### config.mk
export PLATFORM = asap7
export DESIGN_NAME = mdu_divider_flat
export DESIGN_NICKNAME = d
export VERILOG_FILES = /design/src/rtl/mdu_divider_if.sv /design/src/rtl/mdu_divider.sv /design/src/flat_wrapper.sv
export SDC_FILE = /design/constraint.sdc
export NUM_CORES = 1
export LEC_CHECK = 0
export ABC_CLOCK_PERIOD_IN_PS = 1255
export BUFFER_PORTS_ARGS = -buffer_cell BUFx2_ASAP7_75t_R
export CAP_MARGIN = 5
export CORE_MARGIN = 1
export CORE_UTILIZATION = 45
export CORNER = TC
export CTS_CLUSTER_DIAMETER = 50
export DETAILED_ROUTE_END_ITERATION = 10
export SYNTH_ARGS = -nofsm -noshare
export SYNTH_HDL_FRONTEND = slang
export SYNTH_SLANG_ARGS = --single-unit
export TNS_END_PERCENT = 1
### constraint.sdc
# times in ps, capacitances in fF
create_clock -name clk -period 1255 [get_ports clk]
set_input_delay 62.75 -clock clk [delete_from_list [all_inputs] [get_ports clk]]
set_output_delay 62.75 -clock clk [all_outputs]
set_load 5 [all_outputs]
### src/rtl/mdu_divider_if.sv
// Handshake/data bundle between the execute stage and the iterative divider.
//   master : execute stage (drives start/op/operands/flush, receives busy/valid/result)
//   slave  : mdu_divider
interface mdu_divider_if #(
  parameter int unsigned XLEN = 32
);
  logic            div_start_i;
  logic [1:0]      div_op_i;
  logic [XLEN-1:0] div_dividend_i;
  logic [XLEN-1:0] div_divisor_i;
  logic            div_flush_i;
  logic            div_busy_o;
  logic            div_valid_o;
  logic [XLEN-1:0] div_result_o;

  modport master (
    output div_start_i, div_op_i, div_dividend_i, div_divisor_i, div_flush_i,
    input  div_busy_o, div_valid_o, div_result_o
  );

  modport slave (
    input  div_start_i, div_op_i, div_dividend_i, div_divisor_i, div_flush_i,
    output div_busy_o, div_valid_o, div_result_o
  );
endinterface

### src/rtl/mdu_divider.sv
// Iterative radix-2 restoring divider for RV32M DIV/DIVU/REM/REMU.
// Ports:
//   clk  : core clock, rising edge
//   rst  : asynchronous active-high reset
//   bus  : mdu_divider_if.slave
//          div_start_i/div_op_i/div_dividend_i/div_divisor_i : request, sampled when not busy
//          div_flush_i : abort any operation in flight
//          div_busy_o  : high while iterating
//          div_valid_o : one-cycle result pulse
//          div_result_o: quotient/remainder, held until the next completion
module mdu_divider #(
  parameter int unsigned XLEN = 32
) (
  input  logic          clk,
  input  logic          rst,
  mdu_divider_if.slave  bus
);

  localparam logic [1:0] StIdle = 2'd0;
  localparam logic [1:0] StCalc = 2'd1;
  localparam logic [1:0] StSign = 2'd2;
  localparam logic [1:0] StFix  = 2'd3;

  localparam int unsigned     CntW    = $clog2(XLEN);
  localparam logic [CntW-1:0] LastCnt = CntW'(XLEN - 1);
  localparam logic [XLEN-1:0] MinInt  = {1'b1, {(XLEN-1){1'b0}}};
  localparam logic [XLEN-1:0] AllOnes = '1;

  logic [1:0]      state_q, state_d;
  logic [CntW-1:0] cnt_q, cnt_d;
  // dvd_q shifts the dividend out and the quotient in; in StFix it holds the special result.
  logic [XLEN-1:0] dvd_q, dvd_d;
  logic [XLEN-1:0] dvs_q, dvs_d;
  logic [XLEN-1:0] rem_q, rem_d;
  logic [XLEN-1:0] result_q, result_d;
  logic            op_rem_q, op_rem_d;
  logic            neg_quot_q, neg_quot_d;
  logic            neg_rem_q, neg_rem_d;

  logic [XLEN:0]   rem_shift, rem_sub;
  logic            rem_ge;
  logic [XLEN-1:0] sign_result, fin_result;
  logic            done, busy, valid, accept;
  logic            is_signed, a_neg, b_neg;
  logic [XLEN-1:0] abs_a, abs_b;

  always_comb begin
    rem_shift = {rem_q, dvd_q[XLEN-1]};
    rem_sub   = rem_shift - {1'b0, dvs_q};
    // 33-bit compare: the shifted remainder can exceed 32 bits when |divisor| >= 2^31.
    rem_ge    = rem_shift >= {1'b0, dvs_q};

    if (op_rem_q) begin
      sign_result = neg_rem_q ? -rem_q : rem_q;
    end else begin
      sign_result = neg_quot_q ? -dvd_q : dvd_q;
    end
    fin_result = (state_q == StFix) ? dvd_q : sign_result;

    done   = (state_q == StSign) || (state_q == StFix);
    busy   = (state_q == StCalc);
    valid  = done && !bus.div_flush_i;
    accept = bus.div_start_i && !bus.div_flush_i && !busy;

    is_signed = !bus.div_op_i[0];
    a_neg     = is_signed && bus.div_dividend_i[XLEN-1];
    b_neg     = is_signed && bus.div_divisor_i[XLEN-1];
    abs_a     = a_neg ? -bus.div_dividend_i : bus.div_dividend_i;
    abs_b     = b_neg ? -bus.div_divisor_i : bus.div_divisor_i;
  end

  always_comb begin
    state_d    = state_q;
    cnt_d      = cnt_q;
    dvd_d      = dvd_q;
    dvs_d      = dvs_q;
    rem_d      = rem_q;
    result_d   = result_q;
    op_rem_d   = op_rem_q;
    neg_quot_d = neg_quot_q;
    neg_rem_d  = neg_rem_q;

    if (bus.div_flush_i) begin
      state_d = StIdle;
    end else if (state_q == StCalc) begin
      rem_d = rem_ge ? rem_sub[XLEN-1:0] : rem_shift[XLEN-1:0];
      dvd_d = {dvd_q[XLEN-2:0], rem_ge};
      cnt_d = cnt_q + CntW'(1);
      if (cnt_q == LastCnt) begin
        state_d = StSign;
      end
    end else begin
      if (done) begin
        result_d = fin_result;
        state_d  = StIdle;
      end
      // Completion cycles also accept, so back-to-back ops need no bubble.
      if (accept) begin
        op_rem_d   = bus.div_op_i[1];
        neg_quot_d = a_neg ^ b_neg;
        neg_rem_d  = a_neg;
        rem_d      = '0;
        cnt_d      = '0;
        dvs_d      = abs_b;
        if (bus.div_divisor_i == '0) begin
          state_d = StFix;
          dvd_d   = bus.div_op_i[1] ? bus.div_dividend_i : AllOnes;
        end else if (is_signed && bus.div_dividend_i == MinInt &&
                     bus.div_divisor_i == AllOnes) begin
          state_d = StFix;
          dvd_d   = bus.div_op_i[1] ? '0 : MinInt;
        end else begin
          state_d = StCalc;
          dvd_d   = abs_a;
        end
      end
    end
  end

  always_ff @(posedge clk or posedge rst) begin
    if (rst) begin
      state_q    <= StIdle;
      cnt_q      <= '0;
      dvd_q      <= '0;
      dvs_q      <= '0;
      rem_q      <= '0;
      result_q   <= '0;
      op_rem_q   <= 1'b0;
      neg_quot_q <= 1'b0;
      neg_rem_q  <= 1'b0;
    end else begin
      state_q    <= state_d;
      cnt_q      <= cnt_d;
      dvd_q      <= dvd_d;
      dvs_q      <= dvs_d;
      rem_q      <= rem_d;
      result_q   <= result_d;
      op_rem_q   <= op_rem_d;
      neg_quot_q <= neg_quot_d;
      neg_rem_q  <= neg_rem_d;
    end
  end

  assign bus.div_busy_o   = busy;
  assign bus.div_valid_o  = valid;
  // The fresh result shows in the valid cycle itself; otherwise the last one is held.
  assign bus.div_result_o = valid ? fin_result : result_q;

endmodule

### src/flat_wrapper.sv
// flat-port wrapper written by rule: the top's interface ports become plain ports
module mdu_divider_flat 
#(
  parameter int unsigned XLEN = 32
)
  (clk, rst, bus_div_start_i, bus_div_op_i, bus_div_dividend_i, bus_div_divisor_i, bus_div_flush_i, bus_div_busy_o, bus_div_valid_o, bus_div_result_o);
  mdu_divider_if #(.XLEN(XLEN)) bus_i ();
  input  logic clk;
  input  logic rst;
  input wire logic [$bits(bus_i.div_start_i)-1:0] bus_div_start_i;
  input wire logic [$bits(bus_i.div_op_i)-1:0] bus_div_op_i;
  input wire logic [$bits(bus_i.div_dividend_i)-1:0] bus_div_dividend_i;
  input wire logic [$bits(bus_i.div_divisor_i)-1:0] bus_div_divisor_i;
  input wire logic [$bits(bus_i.div_flush_i)-1:0] bus_div_flush_i;
  output wire logic [$bits(bus_i.div_busy_o)-1:0] bus_div_busy_o;
  output wire logic [$bits(bus_i.div_valid_o)-1:0] bus_div_valid_o;
  output wire logic [$bits(bus_i.div_result_o)-1:0] bus_div_result_o;
  assign bus_i.div_start_i = bus_div_start_i;
  assign bus_i.div_op_i = bus_div_op_i;
  assign bus_i.div_dividend_i = bus_div_dividend_i;
  assign bus_i.div_divisor_i = bus_div_divisor_i;
  assign bus_i.div_flush_i = bus_div_flush_i;
  assign bus_div_busy_o = bus_i.div_busy_o;
  assign bus_div_valid_o = bus_i.div_valid_o;
  assign bus_div_result_o = bus_i.div_result_o;
  mdu_divider #(.XLEN(XLEN)) u_core (.clk(clk), .rst(rst), .bus(bus_i));
endmodule
### asap7_excerpts/config.mk
# Excerpt of asap7/config.mk
# A value set with ?= is a default, which the design's own settings replace.
export DONT_USE_CELLS          = *x1p*_ASAP7* *xp*_ASAP7*
export DONT_USE_CELLS          += SDF* ICG*
export PLACE_DENSITY ?= 0.60
export MIN_ROUTING_LAYER       ?= M2
export MIN_CLK_ROUTING_LAYER   ?= M4
export MAX_ROUTING_LAYER       ?= M7
### asap7_excerpts/tech.lef
# Excerpt of asap7/lef/asap7_tech_1x_201209.lef
LAYER M1
  TYPE ROUTING ;
  DIRECTION VERTICAL ;
  PITCH 0.036 ;
  WIDTH 0.018 ;
END M1
LAYER M2
  TYPE ROUTING ;
  DIRECTION HORIZONTAL ;
  WIDTH 0.018 ;
  PITCH 0.045 0.036 ;
END M2
LAYER M3
  TYPE ROUTING ;
  DIRECTION VERTICAL ;
  PITCH 0.036 ;
  WIDTH 0.018 ;
END M3
LAYER M4
  TYPE ROUTING ;
  DIRECTION HORIZONTAL ;
  PITCH 0.048 ;
  WIDTH 0.024 ;
END M4
LAYER M5
  TYPE ROUTING ;
  DIRECTION VERTICAL ;
  PITCH 0.048 ;
  WIDTH 0.024 ;
END M5
LAYER M6
  TYPE ROUTING ;
  DIRECTION HORIZONTAL ;
  PITCH 0.064 ;
  WIDTH 0.032 ;
END M6
LAYER M7
  TYPE ROUTING ;
  DIRECTION VERTICAL ;
  PITCH 0.064 ;
  WIDTH 0.032 ;
  TYPE ROUTING ;
  DIRECTION VERTICAL ;
END M7
# Excerpt of asap7/lef/asap7sc7p5t_28_R_1x_220121a.lef
SITE asap7sc7p5t
  CLASS CORE ;
  SIZE 0.054 BY 0.270 ;
END asap7sc7p5t
### asap7_excerpts/setRC.tcl
# Excerpt of asap7/setRC.tcl
# Resistance in kohm and capacitance in fF, per um of wire. Final timing uses extracted values instead.
set_layer_rc -layer M2 -resistance 4.62311E-02 -capacitance 1.84542E-01
set_layer_rc -layer M3 -resistance 3.63251E-02 -capacitance 1.53955E-01
set_layer_rc -layer M4 -resistance 2.03083E-02 -capacitance 1.89434E-01
set_layer_rc -layer M5 -resistance 1.93005E-02 -capacitance 1.71593E-01
set_layer_rc -layer M6 -resistance 1.18619E-02 -capacitance 1.76146E-01
set_layer_rc -layer M7 -resistance 1.25311E-02 -capacitance 1.47030E-01
set_wire_rc -signal -resistance 3.23151E-02 -capacitance 1.73323E-01
set_wire_rc -clock -resistance 5.13971E-02 -capacitance 1.44549E-01
### asap7_excerpts/cells.lib
/* An excerpt, not the whole library; the values are those that the flow read. It holds, for a
   selection of cell families, the type with the most total area after synthesis of the first run.
   It also covers part of the worst setup path after synthesis of the first run. Delay tables are
   given for some arcs of that path, cut to the rows and columns near its slews and loads. Of an
   arc's conditions, only those that set its delay on the path are kept. The other tables are
   samples, cut to their first index points. All files have the units and conditions of the first.
   Other cells, attributes and tables are omitted. */
/* asap7/lib/NLDM/asap7sc7p5t_AO_RVT_TT_nldm_211120.lib.gz */
library (asap7sc7p5t_AO_RVT_TT_nldm_211120) {
  delay_model : table_lookup;
  capacitive_load_unit (1,ff);
  leakage_power_unit : "1pW";
  time_unit : "1ps";
  voltage_unit : "1V";
  nom_temperature : 25;
  nom_voltage : 0.7;
  operating_conditions (PVT_0P7V_25C) {
    process : 1;
    temperature : 25;
    voltage : 0.7;
  }
  lu_table_template (delay_template_7x7_x1) {
    variable_1 : input_net_transition;
    variable_2 : total_output_net_capacitance;
  }
  cell (AO21x1_ASAP7_75t_R) {
    area : 0.08748;
    leakage_power () {
      value : 121.333;
    }
    pin (Y) {
      direction : output;
      function : "(A1 * A2) + (B)";
      timing () {
        related_pin : "B";
        timing_sense : positive_unate;
        timing_type : combinational;
        when : "(!A1 * A2)";
        cell_fall (delay_template_7x7_x1) {
          index_1 ("5, 10, 20");
          index_2 ("0.72, 1.44");
          values ( \
            "20.81, 23.8612", \
            "22.0584, 25.1099", \
            "24.6174, 27.6486" \
          );
        }
      }
    }
    pin (A1) {
      direction : input;
      capacitance : 0.556025;
    }
    pin (A2) {
      direction : input;
      capacitance : 0.57002;
    }
    pin (B) {
      direction : input;
      capacitance : 0.570737;
    }
  }
}
/* asap7/lib/NLDM/asap7sc7p5t_OA_RVT_TT_nldm_211120.lib.gz */
library (asap7sc7p5t_OA_RVT_TT_nldm_211120) {
  lu_table_template (delay_template_7x7_x1) {
    variable_1 : input_net_transition;
    variable_2 : total_output_net_capacitance;
  }
  cell (OA211x2_ASAP7_75t_R) {
    area : 0.11664;
    pin (Y) {
      direction : output;
      function : "(A1 * B * C) + (A2 * B * C)";
      timing () {
        related_pin : "C";
        timing_sense : positive_unate;
        timing_type : combinational;
        when : "(A1 * A2 * B)";
        cell_fall (delay_template_7x7_x1) {
          index_1 ("5, 10");
          index_2 ("1.44, 2.88, 5.76, 11.52");
          values ( \
            "37.0058, 41.0607, 47.5157, 58.1901", \
            "38.6479, 42.7264, 49.1665, 59.8445" \
          );
        }
      }
    }
    pin (A1) {
      direction : input;
      capacitance : 0.488092;
    }
    pin (A2) {
      direction : input;
      capacitance : 0.516908;
    }
    pin (B) {
      direction : input;
      capacitance : 0.393812;
    }
    pin (C) {
      direction : input;
      capacitance : 0.404454;
    }
  }
  cell (OA21x2_ASAP7_75t_R) {
    area : 0.10206;
    leakage_power () {
      value : 177.822;
    }
    pin (Y) {
      direction : output;
      function : "(A1 * B) + (A2 * B)";
    }
    pin (A1) {
      direction : input;
      capacitance : 0.554684;
    }
    pin (A2) {
      direction : input;
      capacitance : 0.584891;
    }
    pin (B) {
      direction : input;
      capacitance : 0.572654;
    }
  }
}
/* asap7/lib/NLDM/asap7sc7p5t_SEQ_RVT_TT_nldm_220123.lib */
library (asap7sc7p5t_SEQ_RVT_TT_nldm_220123) {
  lu_table_template (delay_template_7x7) {
    variable_1 : input_net_transition;
    variable_2 : total_output_net_capacitance;
  }
  power_lut_template (passive_power_template_7x1) {
    variable_1 : input_transition_time;
  }
  cell (DFFASRHQNx1_ASAP7_75t_R) {
    area : 0.37908;
    leakage_power () {
      value : 288.555;
    }
    pin (QN) {
      direction : output;
      function : "IQN";
      timing () {
        related_pin : "CLK";
        timing_sense : non_unate;
        timing_type : rising_edge;
        cell_rise (delay_template_7x7) {
          index_1 ("5, 10");
          index_2 ("5.76, 11.52");
          values ( \
            "79.1087, 103.387", \
            "80.8384, 105.117" \
          );
        }
      }
    }
    pin (CLK) {
      direction : input;
      capacitance : 0.462899;
      internal_power () {
        when : "(!D * !RESETN * !SETN * !QN)";
        rise_power (passive_power_template_7x1) {
          index_1 ("5, 10");
          values ( \
            "0.267014, 0.264108" \
          );
        }
      }
    }
    pin (D) {
      direction : input;
      capacitance : 0.561679;
    }
    pin (RESETN) {
      direction : input;
      capacitance : 0.73979;
    }
    pin (SETN) {
      direction : input;
      capacitance : 1.07945;
    }
    ff (IQN,IQNN) {
      clear : "!SETN";
      clocked_on : "CLK";
      next_state : "!D";
      preset : "!RESETN";
    }
  }
}
/* asap7/lib/NLDM/asap7sc7p5t_SIMPLE_RVT_TT_nldm_211120.lib.gz */
library (asap7sc7p5t_SIMPLE_RVT_TT_nldm_211120) {
  lu_table_template (delay_template_7x7_x1) {
    variable_1 : input_net_transition;
    variable_2 : total_output_net_capacitance;
  }
  power_lut_template (power_template_7x7_x1) {
    variable_1 : input_transition_time;
    variable_2 : total_output_net_capacitance;
  }
  cell (AND2x2_ASAP7_75t_R) {
    area : 0.08748;
    pin (Y) {
      direction : output;
      function : "(A * B)";
      timing () {
        related_pin : "B";
        timing_sense : positive_unate;
        timing_type : combinational;
        cell_rise (delay_template_7x7_x1) {
          index_1 ("40, 80");
          index_2 ("1.44, 2.88");
          values ( \
            "29.1856, 32.8519", \
            "35.9253, 39.6315" \
          );
        }
      }
    }
    pin (A) {
      direction : input;
      capacitance : 0.483326;
    }
    pin (B) {
      direction : input;
      capacitance : 0.526322;
    }
  }
  cell (XNOR2x2_ASAP7_75t_R) {
    area : 0.16038;
    leakage_power () {
      value : 236.537;
    }
    pin (Y) {
      direction : output;
      function : "(A * B) + (!A * !B)";
      timing () {
        related_pin : "B";
        timing_sense : negative_unate;
        timing_type : combinational;
        when : "!A";
        cell_fall (delay_template_7x7_x1) {
          index_1 ("10, 20, 40");
          index_2 ("1.44, 2.88");
          values ( \
            "35.6131, 39.2336", \
            "38.2382, 41.883", \
            "42.1618, 45.8018" \
          );
        }
      }
      internal_power () {
        related_pin : "B";
        when : "!A";
        rise_power (power_template_7x7_x1) {
          index_1 ("5, 10, 20");
          index_2 ("1.44, 2.88");
          values ( \
            "0.489691, 0.497529", \
            "0.485732, 0.493245", \
            "0.479902, 0.487415" \
          );
        }
      }
    }
    pin (A) {
      direction : input;
      capacitance : 0.972655;
    }
    pin (B) {
      direction : input;
      capacitance : 0.940348;
    }
  }
}
# Word-level counts from Yosys, hierarchy flattened

Cells that the tools add are included.

Multiply operators: 0
Shift operators: 0
Reduce and logical (&&, ||, !) cells: 18
Divide/modulo/power cells: 0
Bitwise logic cells: 3
Add/subtract/negate cells: 6
Mux-type cells: 25
Magnitude comparators: 1
Eq/ne operators: 7

Operators by type and width:

| cell                 | count |
|---|---|
| $mux 32              | 16 |
| $neg 32->32          | 4 |
| $eq 32x32->1 const B | 2 |
| $ge 33x32->1         | 1 |
| $logic_not 32->1     | 1 |
| $sub 32x32->32       | 1 |
| $mux 2               | 7 |
| $mux 5               | 2 |
| $logic_and 1x1->1    | 7 |
| $reduce_and 3->1     | 2 |
| $add 5x1->5 const B  | 1 |
| $eq 5x5->1 const B   | 1 |
| $eq 2x2->1 const B   | 2 |
| $reduce_and 2->1     | 2 |
| $reduce_bool 4->1    | 1 |
| $logic_not 1->1      | 3 |
| $ne 3x2->1 const B   | 1 |
| $eq 2x1->1 const B   | 1 |
| $not 1->1            | 2 |
| $reduce_bool 2->1    | 1 |
| $logic_or 1x1->1     | 1 |
| $xor 1x1->1          | 1 |

Latch bits: 0
Bits in registers: 138
Memory bits (read-only): 0
Memories: 0
Bits in writable memories: 0
Bits of input ports: 70

# Logic depth before layout (Yosys ltp)

Gate-level depths: netlist of the first run.

Word-level depth: 8
Depth in mapped cells: 13
Gate-level depth less buffers: 11

# Least setup slack after synthesis of the first run

Ideal clock, no wire load.

Path kind: register -> output
From: register u_core.rem_q[0]
To: output port bus_div_result_o[28]
Data required time: 1192.2 ps
Arrival time: 437.4 ps
Cell stages (with the launch flop): 10
Slack: 754.9 ps
Path through: DFFASRHQNx1 AND5x1 AND5x1 AND5x1 AND2x2 AO21x1 XNOR2x2 AO21x1 AO21x1 OA211x2

Longest elaborated chain between the ends: 5

Ends and longest elaborated chain:

| what                   | RTL line           | source |
|---|---|---|
| start, declared        | mdu_divider.sv:34  | `logic [XLEN-1:0] rem_q, rem_d;` |
| start signal, assigned | mdu_divider.sv:136 | `rem_q <= rem_d;` |
| $neg 32->32            | mdu_divider.sv:54  | `sign_result = neg_rem_q ? -rem_q : rem_q;` |
| $mux 32                | mdu_divider.sv:54  |  |
| $mux 32                | mdu_divider.sv:53  | `if (op_rem_q) begin` |
| $mux 32                | mdu_divider.sv:58  | `fin_result = (state_q == StFix) ? dvd_q : sign_result;` |
| $mux 32                | mdu_divider.sv:147 | `assign bus.div_result_o = valid ? fin_result : result_q;` |
| end, declared          | flat_wrapper.sv:17 | `output wire logic [$bits(bus_i.div_result_o)-1:0] bus_div_result_o;` |

Every way passes these cells.

# Worst setup path after layout of the first run

From: register u_core.rem_q[0]
To: output port bus_div_result_o[29]

Same word-level chain as after synthesis.

# The excerpt's cells in the synthesized netlist of the first run

Instances and area:

| cell                          | count | total area (um2) |
|---|---|---|
| DFFASRHQNx1                   | 138   | 52.313 |
| XNOR2x2                       | 128   | 20.529 |
| AO21x1                        | 132   | 11.547 |
| OA21x2                        | 95    | 9.696 |
| AND2x2                        | 91    | 7.961 |
| OA211x2                       | 57    | 6.648 |
| types not in the excerpt (28) | 816   | 78.120 |
| total                         | 1457  | 186.814 |

# Worst setup path after synthesis of the first run, arc by arc

Ideal clock, no wire load.

Path kind: register -> output
Launch clock arrival: 0.0 ps

Arc by arc:

| cell        | arc     | edge in and out | input slew (ps) | load capacitance (fF) | cell delay (ps) |
|---|---|---|---|---|---|
| DFFASRHQNx1 | CLK->QN | rise->rise      | 0.0             | 6.61                  | 81.0 |
| AND5x1      | A->Y    | rise->rise      | 70.2            | 2.61                  | 57.0 |
| AND5x1      | D->Y    | rise->rise      | 33.5            | 4.82                  | 61.3 |
| AND5x1      | C->Y    | rise->rise      | 51.6            | 4.38                  | 61.8 |
| AND2x2      | B->Y    | rise->rise      | 47.9            | 2.28                  | 32.7 |
| AO21x1      | A2->Y   | rise->rise      | 16.4            | 0.94                  | 21.2 |
| XNOR2x2     | B->Y    | rise->fall      | 12.9            | 0.57                  | 34.2 |
| AO21x1      | A2->Y   | fall->fall      | 9.3             | 0.57                  | 19.5 |
| AO21x1      | B->Y    | fall->fall      | 9.5             | 0.40                  | 20.6 |
| OA211x2     | C->Y    | fall->fall      | 8.2             | 5.56                  | 48.1 |

Arrival time: 437.4 ps
Data required time: 1192.2 ps
Slack: 754.9 ps

==> run summary, run 1 <==
placed cell areas -> 198.9 sq um
Tcrit/Tclk final -> 52.52%
Resized Gates After CTS -> 0
Final nets -> 1707
Worst-path clk slew -> 18 ps
Tightest Pin Transition -> 241.6 ps
Worst EP arrival -> 596 ps
CTS Buf Count -> 17
busiest grt layer -> M2
max_slew headroom -> 24.49%
CORE AREA -> 411.2 sq um
wire per inst -> 2.814 microns
remaining antenna violation count after routing -> 0
startpoint class of the critical path -> flop
clock latency on the worst-skew pair -> 91 ps
Hold Path Class -> in -> async
Synth cell types -> 34
Die X -> 22.38 microns
DR WL M4 -> 524 microns
Post-CTS Repair Setup Buffers -> 0
post-synthesis instance area -> 186.8 sq um
routed wl M3 -> 2.332 mm
M2 Usage GRT -> 30.73%
area delta synth->final -> 9.412%
DR vias -> 15039
Port-buffer cells -> 103
# rows -> 75
final hold vios -> 0
clock root cell -> BUFx4
Worst VDD drop -> 0.8764 mV
CTS hold repair buffers -> 2
TritonCTS clock tree -> built
Total GRT Usage -> 12.03%
sequential fraction of the synthesis area -> 28.00%
Critical Path End Type -> primary output
post-layout instance area -> 204.4 sq um
Initial Util -> 45.44%
pin count of the biggest net entering global routing -> 89
Die Span Y -> 22.38 microns
GPL Wtd Cong -> 0.6155
dpl hpwl -> 3.943 mm
clk sinks -> 138
RSZ-0062 raised after global routing -> false
DRC -> 0
number of max-cap violations -> 0
worst-path fanout max -> 8
IO Pins -> 104
Clock Skews -> 9.588 ps
vias in the first global route -> 12915
DR iter-0 viols -> 472
total gr overflow -> 0
fillers -> 2273
WHS -> 11.16 ps
Syn. warnings -> 1
Via-to-Cell Ratio -> 8.360
first-pass GRT wire length -> 7.543 mm
Crit Path Category -> reg -> out
leak pwr -> 164.6 nW
Total Die Area -> 500.6 sq um
final setup fails -> 0
Final Critical Period -> 659.2 ps
Critical Path RT -> 1192 ps
Max Buffers Root-to-Sink -> 2
total wire length -> 5.062 mm
M3 usage -> 22.42%
Ant. Diodes -> 0
status -> complete, no violations
Mapped Avg Cell Area -> 0.1282 sq um
max-slew violation count -> 0
power per standard cell area -> 2284 nW/um^2
setup tns final -> 0 ps
Placement Setup Slack -> 643.9 ps
H-tree levels -> 4
Final WS setup -> 595.8 ps
maximum clock frequency -> 1.517 GHz
share of cells above drive strength 1 -> 35.96%
Yosys reg bits -> 138
GRT M4 Usage -> 3.644%
cells after synthesis -> 1457
drt pass-1 iters -> 4
M2 Wirelength -> 2.122 mm
[path summary, 6_finish.rpt]
| kind | slack [ps] | startpoint | end | depth (start not counted) |
|---|---|---|---|---|
| worst min-delay path | 11 | rst | u_core.rem_q[21] | 2 |
| max in group asynchronous | 1038 | rst | u_core.rem_q[17] | 3 |
| min in group clk | 12 | bus_div_divisor_i[3] | u_core.dvs_q[3] | 4 |
| worst min register to register | 54 | u_core.result_q[9] | u_core.result_q[9] | 1 |
| worst max register to register | 637 | u_core.state_q[0] | u_core.dvd_q[31] | 8 |
| worst max-delay path | 596 | u_core.rem_q[0] | bus_div_result_o[29] | 10 |
[per-stage QoR]
stage	std cells	util (%)	total power, mW
3_5_place_dp	1765	48.37	0.3354
5_1_grt	1799	49.71	0.4820
6_report	1799	49.71	0.4669
2_1_floorplan	1594	-	0.3073
4_1_cts	1799	49.71	0.4662
3_3_place_gp	1765	48.37	0.3347
[worst max-delay path, cell delays in order, from the launching register on]
cell	delay, ps
DFFASRHQNx1	93
AND5x1	62
AND5x1	67
AND5x1	69
AND2x2	36
AO21x1	22
XNOR2x2	36
AO21x1	24
AO21x1	23
OA211x2	41
BUFx2	31
[synth_stat cells]
master / instances / area (sq um)
OAI21x1: 33 / 3.849
OR3x1: 78 / 6.823
BUFx3: 1 / 0.08748
OR4x1: 21 / 2.143
AO32x1: 53 / 6.182
AO221x1: 38 / 5.540
XNOR2x2: 128 / 20.53
DFFASRHQNx1: 138 / 52.31
AO22x1: 17 / 2.231
FAx1: 1 / 0.2041
NOR2x1: 28 / 2.449
OR5x1: 6 / 0.6998
OA211x2: 57 / 6.648
OR2x2: 33 / 2.887
TIEHIx1: 1 / 0.04374
AO211x2: 3 / 0.6998
OA21x2: 95 / 9.696
MAJx2: 3 / 0.3937
NOR3x1: 5 / 0.8019
XOR2x2: 27 / 4.330
NAND3x1: 8 / 1.283
AND3x1: 71 / 6.211
AOI21x1: 16 / 1.866
AND2x2: 91 / 7.961
AO21x1: 132 / 11.55
INVx1: 121 / 5.293
AOI211x1: 12 / 2.100
AND4x1: 30 / 3.062
OAI22x1: 9 / 1.312
AND5x1: 15 / 1.750
NAND2x1: 87 / 7.611
OA222x2: 4 / 0.6998
AO31x2: 4 / 0.9331
BUFx2: 91 / 6.634
[layer usage]
layer / share of wire (%) / up-vias
M1: - / 5485
M2: 42 / 8557
M3: 46 / 923
M4: 10 / 74
M5: 1.6 / 0
M6: 0 / 0
M7: 0 / -
[report_power, final]
part,switching (mW),total (mW),internal [mW]
clock,0.0585,0.131,0.0729
combinational,0.0886,0.181,0.0926
sequential,0.0308,0.154,0.123
[cells in the final DEF (no fill, tap or decap), types with 33 or more instances in the layout]
cell,instances
OR2x2,33
OR3x1,78
AO221x1,38
XNOR2x2,128
AND2x2,91
INVx1,120
OA211x2,57
AO21x1,132
OA21x2,95
AND3x1,71
AO32x1,53
NAND2x1,87
BUFx2,105
DFFASRHQNx1,138
TIEHIx1,138
OAI21x1,33
[flip-flops by register name (all words and copies together), names as in the netlist]
signal and cells:
u_core.neg_quot_q 1, u_core.op_rem_q 1, u_core.neg_rem_q 1, u_core.dvd_q 32, u_core.result_q 32, u_core.state_q 2
u_core.rem_q 32, u_core.dvs_q 32, u_core.cnt_q 5
[area by class of cell]
class | count | area [sq um] | area share [%]
clock buffer | 21 | 4.155 | 2.033
timing repair buffer | 115 | 8.529 | 4.173
tap | 150 | 4.374 | 2.140
sequential | 138 | 52.31 | 25.59
tie | 138 | 6.036 | 2.953
multi-input combinational | 1105 | 122.4 | 59.90
inverter | 121 | 5.336 | 2.611
clock inverter | 11 | 1.210 | 0.5921
[logic make-up after synthesis]
group | count (synthesis) | share of synthesized area (%)
buffers and inverters | 213 | 6.431
other | 1 | 0.02341
adder cells (fa/ha/maj) | 4 | 0.3200
AO/OA/AOI/OAI | 473 | 28.53
AND/OR/NAND/NOR | 473 | 23.38
XOR/XNOR | 155 | 13.31
flip-flops | 138 | 28.00
Note: power is estimated with default switching activity, not from simulation.
==> run 2, diff against run 1 <==
--- a/config.mk
+++ b/config.mk
@@ -5,7 +5,7 @@
 export SDC_FILE = /design/constraint.sdc
 export NUM_CORES = 1
 export LEC_CHECK = 0
-export ABC_CLOCK_PERIOD_IN_PS = 1255
+export ABC_CLOCK_PERIOD_IN_PS = 640
 export BUFFER_PORTS_ARGS = -buffer_cell BUFx2_ASAP7_75t_R
 export CAP_MARGIN = 5
 export CORE_MARGIN = 1
==> constraint.sdc (replaced) <==
# times in ps, capacitances in fF
create_clock -name clk -period 640 [get_ports clk]
set_input_delay 32 -clock clk [delete_from_list [all_inputs] [get_ports clk]]
set_output_delay 32 -clock clk [all_outputs]
set_load 5 [all_outputs]
==> run 2 against run 1 <==
Net effect: first-iteration DRC count is 7.0% lower; worst hold slack got worse by 5.8 ps; clock power is 87% higher; sequential power is 99% higher; non-clock buffer count grew 89; clock skew fell by 2.5 ps; critical path depth stayed put; die area stayed put; critical endpoint unchanged; largest cell class unchanged; largest power group unchanged.
==> run summary, run 2 (same netlist as run 1, synthesis figures left out) <==
Tightest Pin Transition -> 261.9 ps
final setup fails -> 0
DR iter-0 viols -> 439
Worst EP arrival -> 586 ps
leak pwr -> 171.3 nW
worst-path fanout max -> 8
commonest non-fill, non-tap cell in the layout -> BUFx2
Final Critical Period -> 618.3 ps
DR vias -> 15723
total wire length -> 5.177 mm
Clock Skews -> 7.101 ps
Via-to-Cell Ratio -> 8.332
Critical Path RT -> 608 ps
startpoint class of the critical path -> flop
Worst-path clk slew -> 16 ps
Max Buffers Root-to-Sink -> 2
RSZ-0062 raised after global routing -> false
setup tns final -> 0 ps
clock latency on the worst-skew pair -> 89 ps
TritonCTS clock tree -> built
# rows -> 75
Ant. Diodes -> 0
M2 Wirelength -> 2.193 mm
clock root cell -> BUFx4
DRC -> 0
DR WL M4 -> 478 microns
Worst path depth -> 10
worst hold path stage count -> 4
drt pass-1 iters -> 4
final hold vios -> 0
area delta synth->final -> 12.78%
first-pass GRT wire length -> 7.644 mm
Crit-path slowest cell -> DFFASRHQNx1
power per standard cell area -> 4336 nW/um^2
number of max-cap violations -> 0
H-tree levels -> 4
Die X -> 22.38 microns
remaining antenna violation count after routing -> 0
Crit path buffers/inverters -> 1
crit-path cells -> AND5x1 > AND5x1 > AND5x1 > AND2x2 > AO21x1 > XNOR2x2 > AO21x1 > AO21x1 > OA211x2 > BUFx2
WHS -> 5.365 ps
status -> complete, no violations
Critical Path End Type -> primary output
cell family with most CP delay -> simple AND/OR/NAND/NOR gates
max_slew headroom -> 18.16%
IO Pins -> 104
Placement Setup Slack -> 113.1 ps
Total Die Area -> 500.6 sq um
vias in the first global route -> 13149
Die Span Y -> 22.38 microns
max incr delay on CP -> 90 ps
Final nets -> 1796
dpl hpwl -> 3.940 mm
Worst VDD drop -> 1.335 mV
pin count of the biggest net entering global routing -> 82
wire per inst -> 2.744 microns
routed wl M3 -> 2.408 mm
Post-CTS Repair Setup Buffers -> 0
CTS Buf Count -> 17
Crit Path Category -> reg -> out
worst-case reg-to-reg path depth -> 10
share of cells above drive strength 1 -> 39.21%
GPL Wtd Cong -> 0.6263
clk sinks -> 138
CORE AREA -> 411.2 sq um
Port-buffer cells -> 103
Total GRT Usage -> 12.19%
Tcrit/Tclk final -> 96.61%
Final WS setup -> 21.67 ps
commonest cells after routing, fill and taps aside -> BUFx2 (190), DFFASRHQNx1 (138), TIEHIx1 (138)
total gr overflow -> 0
maximum clock frequency -> 1.617 GHz
max-slew violation count -> 0
Initial Util -> 45.44%
Hold Path Class -> in -> reg
==> run 2: final cells by class <==
class                           count  area [sq um]
Multi-Input combinational cell   1105         122.4
Tap cell                          150         4.374
Timing Repair Buffer              204         15.34
Sequential cell                   138         52.31
Fill cell                        2267         200.5
Clock inverter                      9        0.7873
Clock buffer                       22         4.068
Tie cell                          138         6.036
Inverter                          121         5.336
==> run 2: where the power goes <==
group / total (mW) / leakage (nW) / internal, mW / switching, mW
combinational: 0.361 / 141 / 0.190 / 0.171
clock: 0.245 / 6.87 / 0.136 / 0.109
sequential: 0.307 / 23.4 / 0.242 / 0.0653
==> run 2: worst reg2reg max path: cells and delay by family, from the launching register on <==
kind            cells  stage delay (ps)
simple gates        3              128
flops               1               90
buf+inv             2               69
compound gates      5              218
==> run 2: path summary, 6_finish.rpt <==
check / startpoint / to / slack, ps
setup / recovery: u_core.rem_q[0] / bus_div_result_o[29] / 22
hold / removal: bus_div_dividend_i[28] / u_core.dvd_q[28] / 5
setup reg to reg: u_core.rem_q[0] / u_core.dvd_q[0] / 126
hold reg to reg: u_core.result_q[15] / u_core.result_q[15] / 54
max in group asynchronous: rst / u_core.dvs_q[24] / 465
min in group asynchronous: rst / u_core.rem_q[20] / 9
==> run 2: routing by layer <==
layer	track usage (%)	share of wire, %
M2	31.59	42
M3	23.07	47
M4	2.573	9.2
M5	2.472	1.9
M6	0	0
M7	0	0
==> run 2: through the flow <==
step / util (%) / area [sq um] / cells / total power [mW]
after global placement: 48.56 / 199.6 / 1771 / 0.6562
after CTS: 51.24 / 210.7 / 1887 / 0.9122
after floorplan: - / 192.8 / 1594 / 0.6025
after detailed placement: 48.56 / 199.6 / 1771 / 0.6587
after global routing: 51.24 / 210.7 / 1887 / 0.9432
final: 51.24 / 210.7 / 1887 / 0.9137
==> run 2: repair_timing <==
item / 4_1_cts / 5_1_grt
hold buffers: 85 / 0
setup endpoints to repair: 0 / 0
hold endpoints to repair: 145 / 0
resized for setup: 0 / 0
==> run 3, diff against run 2 <==
==> constraint.sdc (replaced) <==
# times in ps, capacitances in fF
create_clock -name clk -period 640 [get_ports clk]
set_input_delay 128 -clock clk [delete_from_list [all_inputs] [get_ports clk]]
set_output_delay 128 -clock clk [all_outputs]
set_load 5 [all_outputs]
==> run 3 against run 2 <==
Net effect: register-to-register slack worse by 17 ps; largest power group unchanged; clock power is 2% higher; highest routed layer unchanged; clock-buffer cell count is 2 lower; die area stayed put; worst setup slack worse by 9.6 ps; clock skew is 1.1 ps lower; critical path depth stayed put; sequential cell count stayed put; worst hold slack better by 49 ps; final area is 0.64% lower; first-iteration DRC count is 12% higher; sequential power hardly changed.
==> run summary, run 3 (same netlist as run 1, synthesis figures left out) <==
status -> complete, no violations
remaining antenna violation count after routing -> 0
Via-to-Cell Ratio -> 8.343
Tcrit/Tclk final -> 98.11%
DR vias -> 15360
power per standard cell area -> 4454 nW/um^2
R2R setup slack -> 109 ps
clk sinks -> 138
setup tns final -> 0 ps
startpoint class of the critical path -> flop
Hold Path Class -> reg -> reg
dpl hpwl -> 4.021 mm
max-slew violation count -> 0
Total Die Area -> 500.6 sq um
commonest cells after routing, fill and taps aside -> DFFASRHQNx1 (138), TIEHIx1 (138), AO21x1 (132)
wire per inst -> 2.847 microns
clock latency on the worst-skew pair -> 89 ps
DRC -> 0
pin count of the biggest net entering global routing -> 87
drt pass-1 iters -> 4
Tightest Pin Transition -> 239.7 ps
Worst-path clk slew -> 16 ps
Critical Path RT -> 512 ps
Critical Path End Type -> primary output
number of max-cap violations -> 0
DR WL M4 -> 570 microns
H-tree levels -> 4
hold_sp -> u_core.result_q[30]
final hold vios -> 0
Final Non-Filler Cells -> 1841
IO Pins -> 104
Hold EP -> u_core.result_q[30]
Clock Skews -> 5.954 ps
max_slew headroom -> 25.10%
Worst R2R Start -> u_core.rem_q[23]
Max Buffers Root-to-Sink -> 2
Port-buffer cells -> 103
Final Critical Period -> 627.9 ps
Ant. Diodes -> 0
GPL Wtd Cong -> 0.6162
CORE AREA -> 411.2 sq um
maximum clock frequency -> 1.593 GHz
leak pwr -> 172.3 nW
area delta synth->final -> 12.06%
CTS hold repair buffers -> 0
M2 Wirelength -> 2.150 mm
worst-case reg-to-reg path depth -> 9
# rows -> 75
first-pass GRT wire length -> 7.772 mm
placed cells -> 1787
Die X -> 22.38 microns
TritonCTS clock tree -> built
worst-path fanout max -> 4
clock root cell -> BUFx4
share of cells above drive strength 1 -> 37.97%
final setup fails -> 0
DR iter-0 viols -> 491
Final nets -> 1749
total gr overflow -> 0
Crit Path Category -> reg -> out
Worst VDD drop -> 1.606 mV
fillers -> 2291
vias in the first global route -> 13068
Total GRT Usage -> 12.45%
Die Span Y -> 22.38 microns
reg-to-reg critical path endpoint -> u_core.rem_q[25]
Worst EP arrival -> 500 ps
total wire length -> 5.241 mm
CTS Buf Count -> 17
routed wl M3 -> 2.430 mm
Initial Util -> 45.44%
worst hold path stage count -> 1
## run 3: layout make-up
type	count	area, sq um	area share [%]
multi-input combinational	1105	123.6	59.03
sequential	138	52.31	24.99
timing repair buffer	157	12.51	5.976
tie	138	6.036	2.883
inverter	121	5.336	2.549
tap	150	4.374	2.089
clock buffer	20	3.922	1.874
clock inverter	12	1.283	0.6129
## run 3: where the power goes
part           internal (mW)  switching (mW)  total [mW]
registers              0.242          0.0622       0.304
clock network          0.136           0.115       0.251
logic                  0.197           0.180       0.378
## run 3: layer usage
metal  GRT usage (%)  share of wire, %  vias up
M1                 -                 -     5569
M2             32.01                41     8644
M3             23.44                46     1067
M4             3.274                11       80
M5             2.320               1.7        0
M6                 0                 0        0
M7                 0                 0        -
## run 3: metrics by stage
step                power (mW)  utilization, %  setup slack [ps]  area (sq um)  hold slack (ps)
floorplan               0.6025               -             74.65         192.8            57.86
global placement        0.6623           48.88             47.77         201.0            54.43
detailed placement      0.6644           48.88             41.06         201.0            53.75
CTS                     0.9215           50.56            -3.235         207.9            54.22
global route            0.9625           50.91           -0.4156         209.3            55.59
finish                  0.9324           50.91             12.11         209.3            54.06
## run 3: repair_timing
item	CTS	global route
pin swaps	3	6
gates resized for setup	8	5
setup endpoints to repair	11	7
setup buffers	7	15
hold endpoints to repair	0	0
## run 3: worst max path at each step
stage                            to            startpoint  depth (start not counted)
6_report       bus_div_result_o[28]       u_core.dvd_q[8]                         10
5_1_grt        bus_div_result_o[28]       u_core.rem_q[4]                         10
4_1_cts        bus_div_result_o[28]       u_core.dvd_q[4]                         10
3_5_place_dp        u_core.dvd_q[6]  bus_div_divisor_i[3]                         11
3_3_place_gp        u_core.dvd_q[6]  bus_div_divisor_i[3]                         11
2_1_floorplan  bus_div_result_o[28]       u_core.rem_q[0]                          9
## run 3: worst max-delay path, cell delays in order, from the launching register on
cell         delay, ps
DFFASRHQNx1         72
AND2x2              31
AND5x2              44
AND5x2              45
AND4x2              41
AO21x1              27
OA21x2              25
XNOR2x2             34
AO21x1              23
OA211x2             42
BUFx4f              25
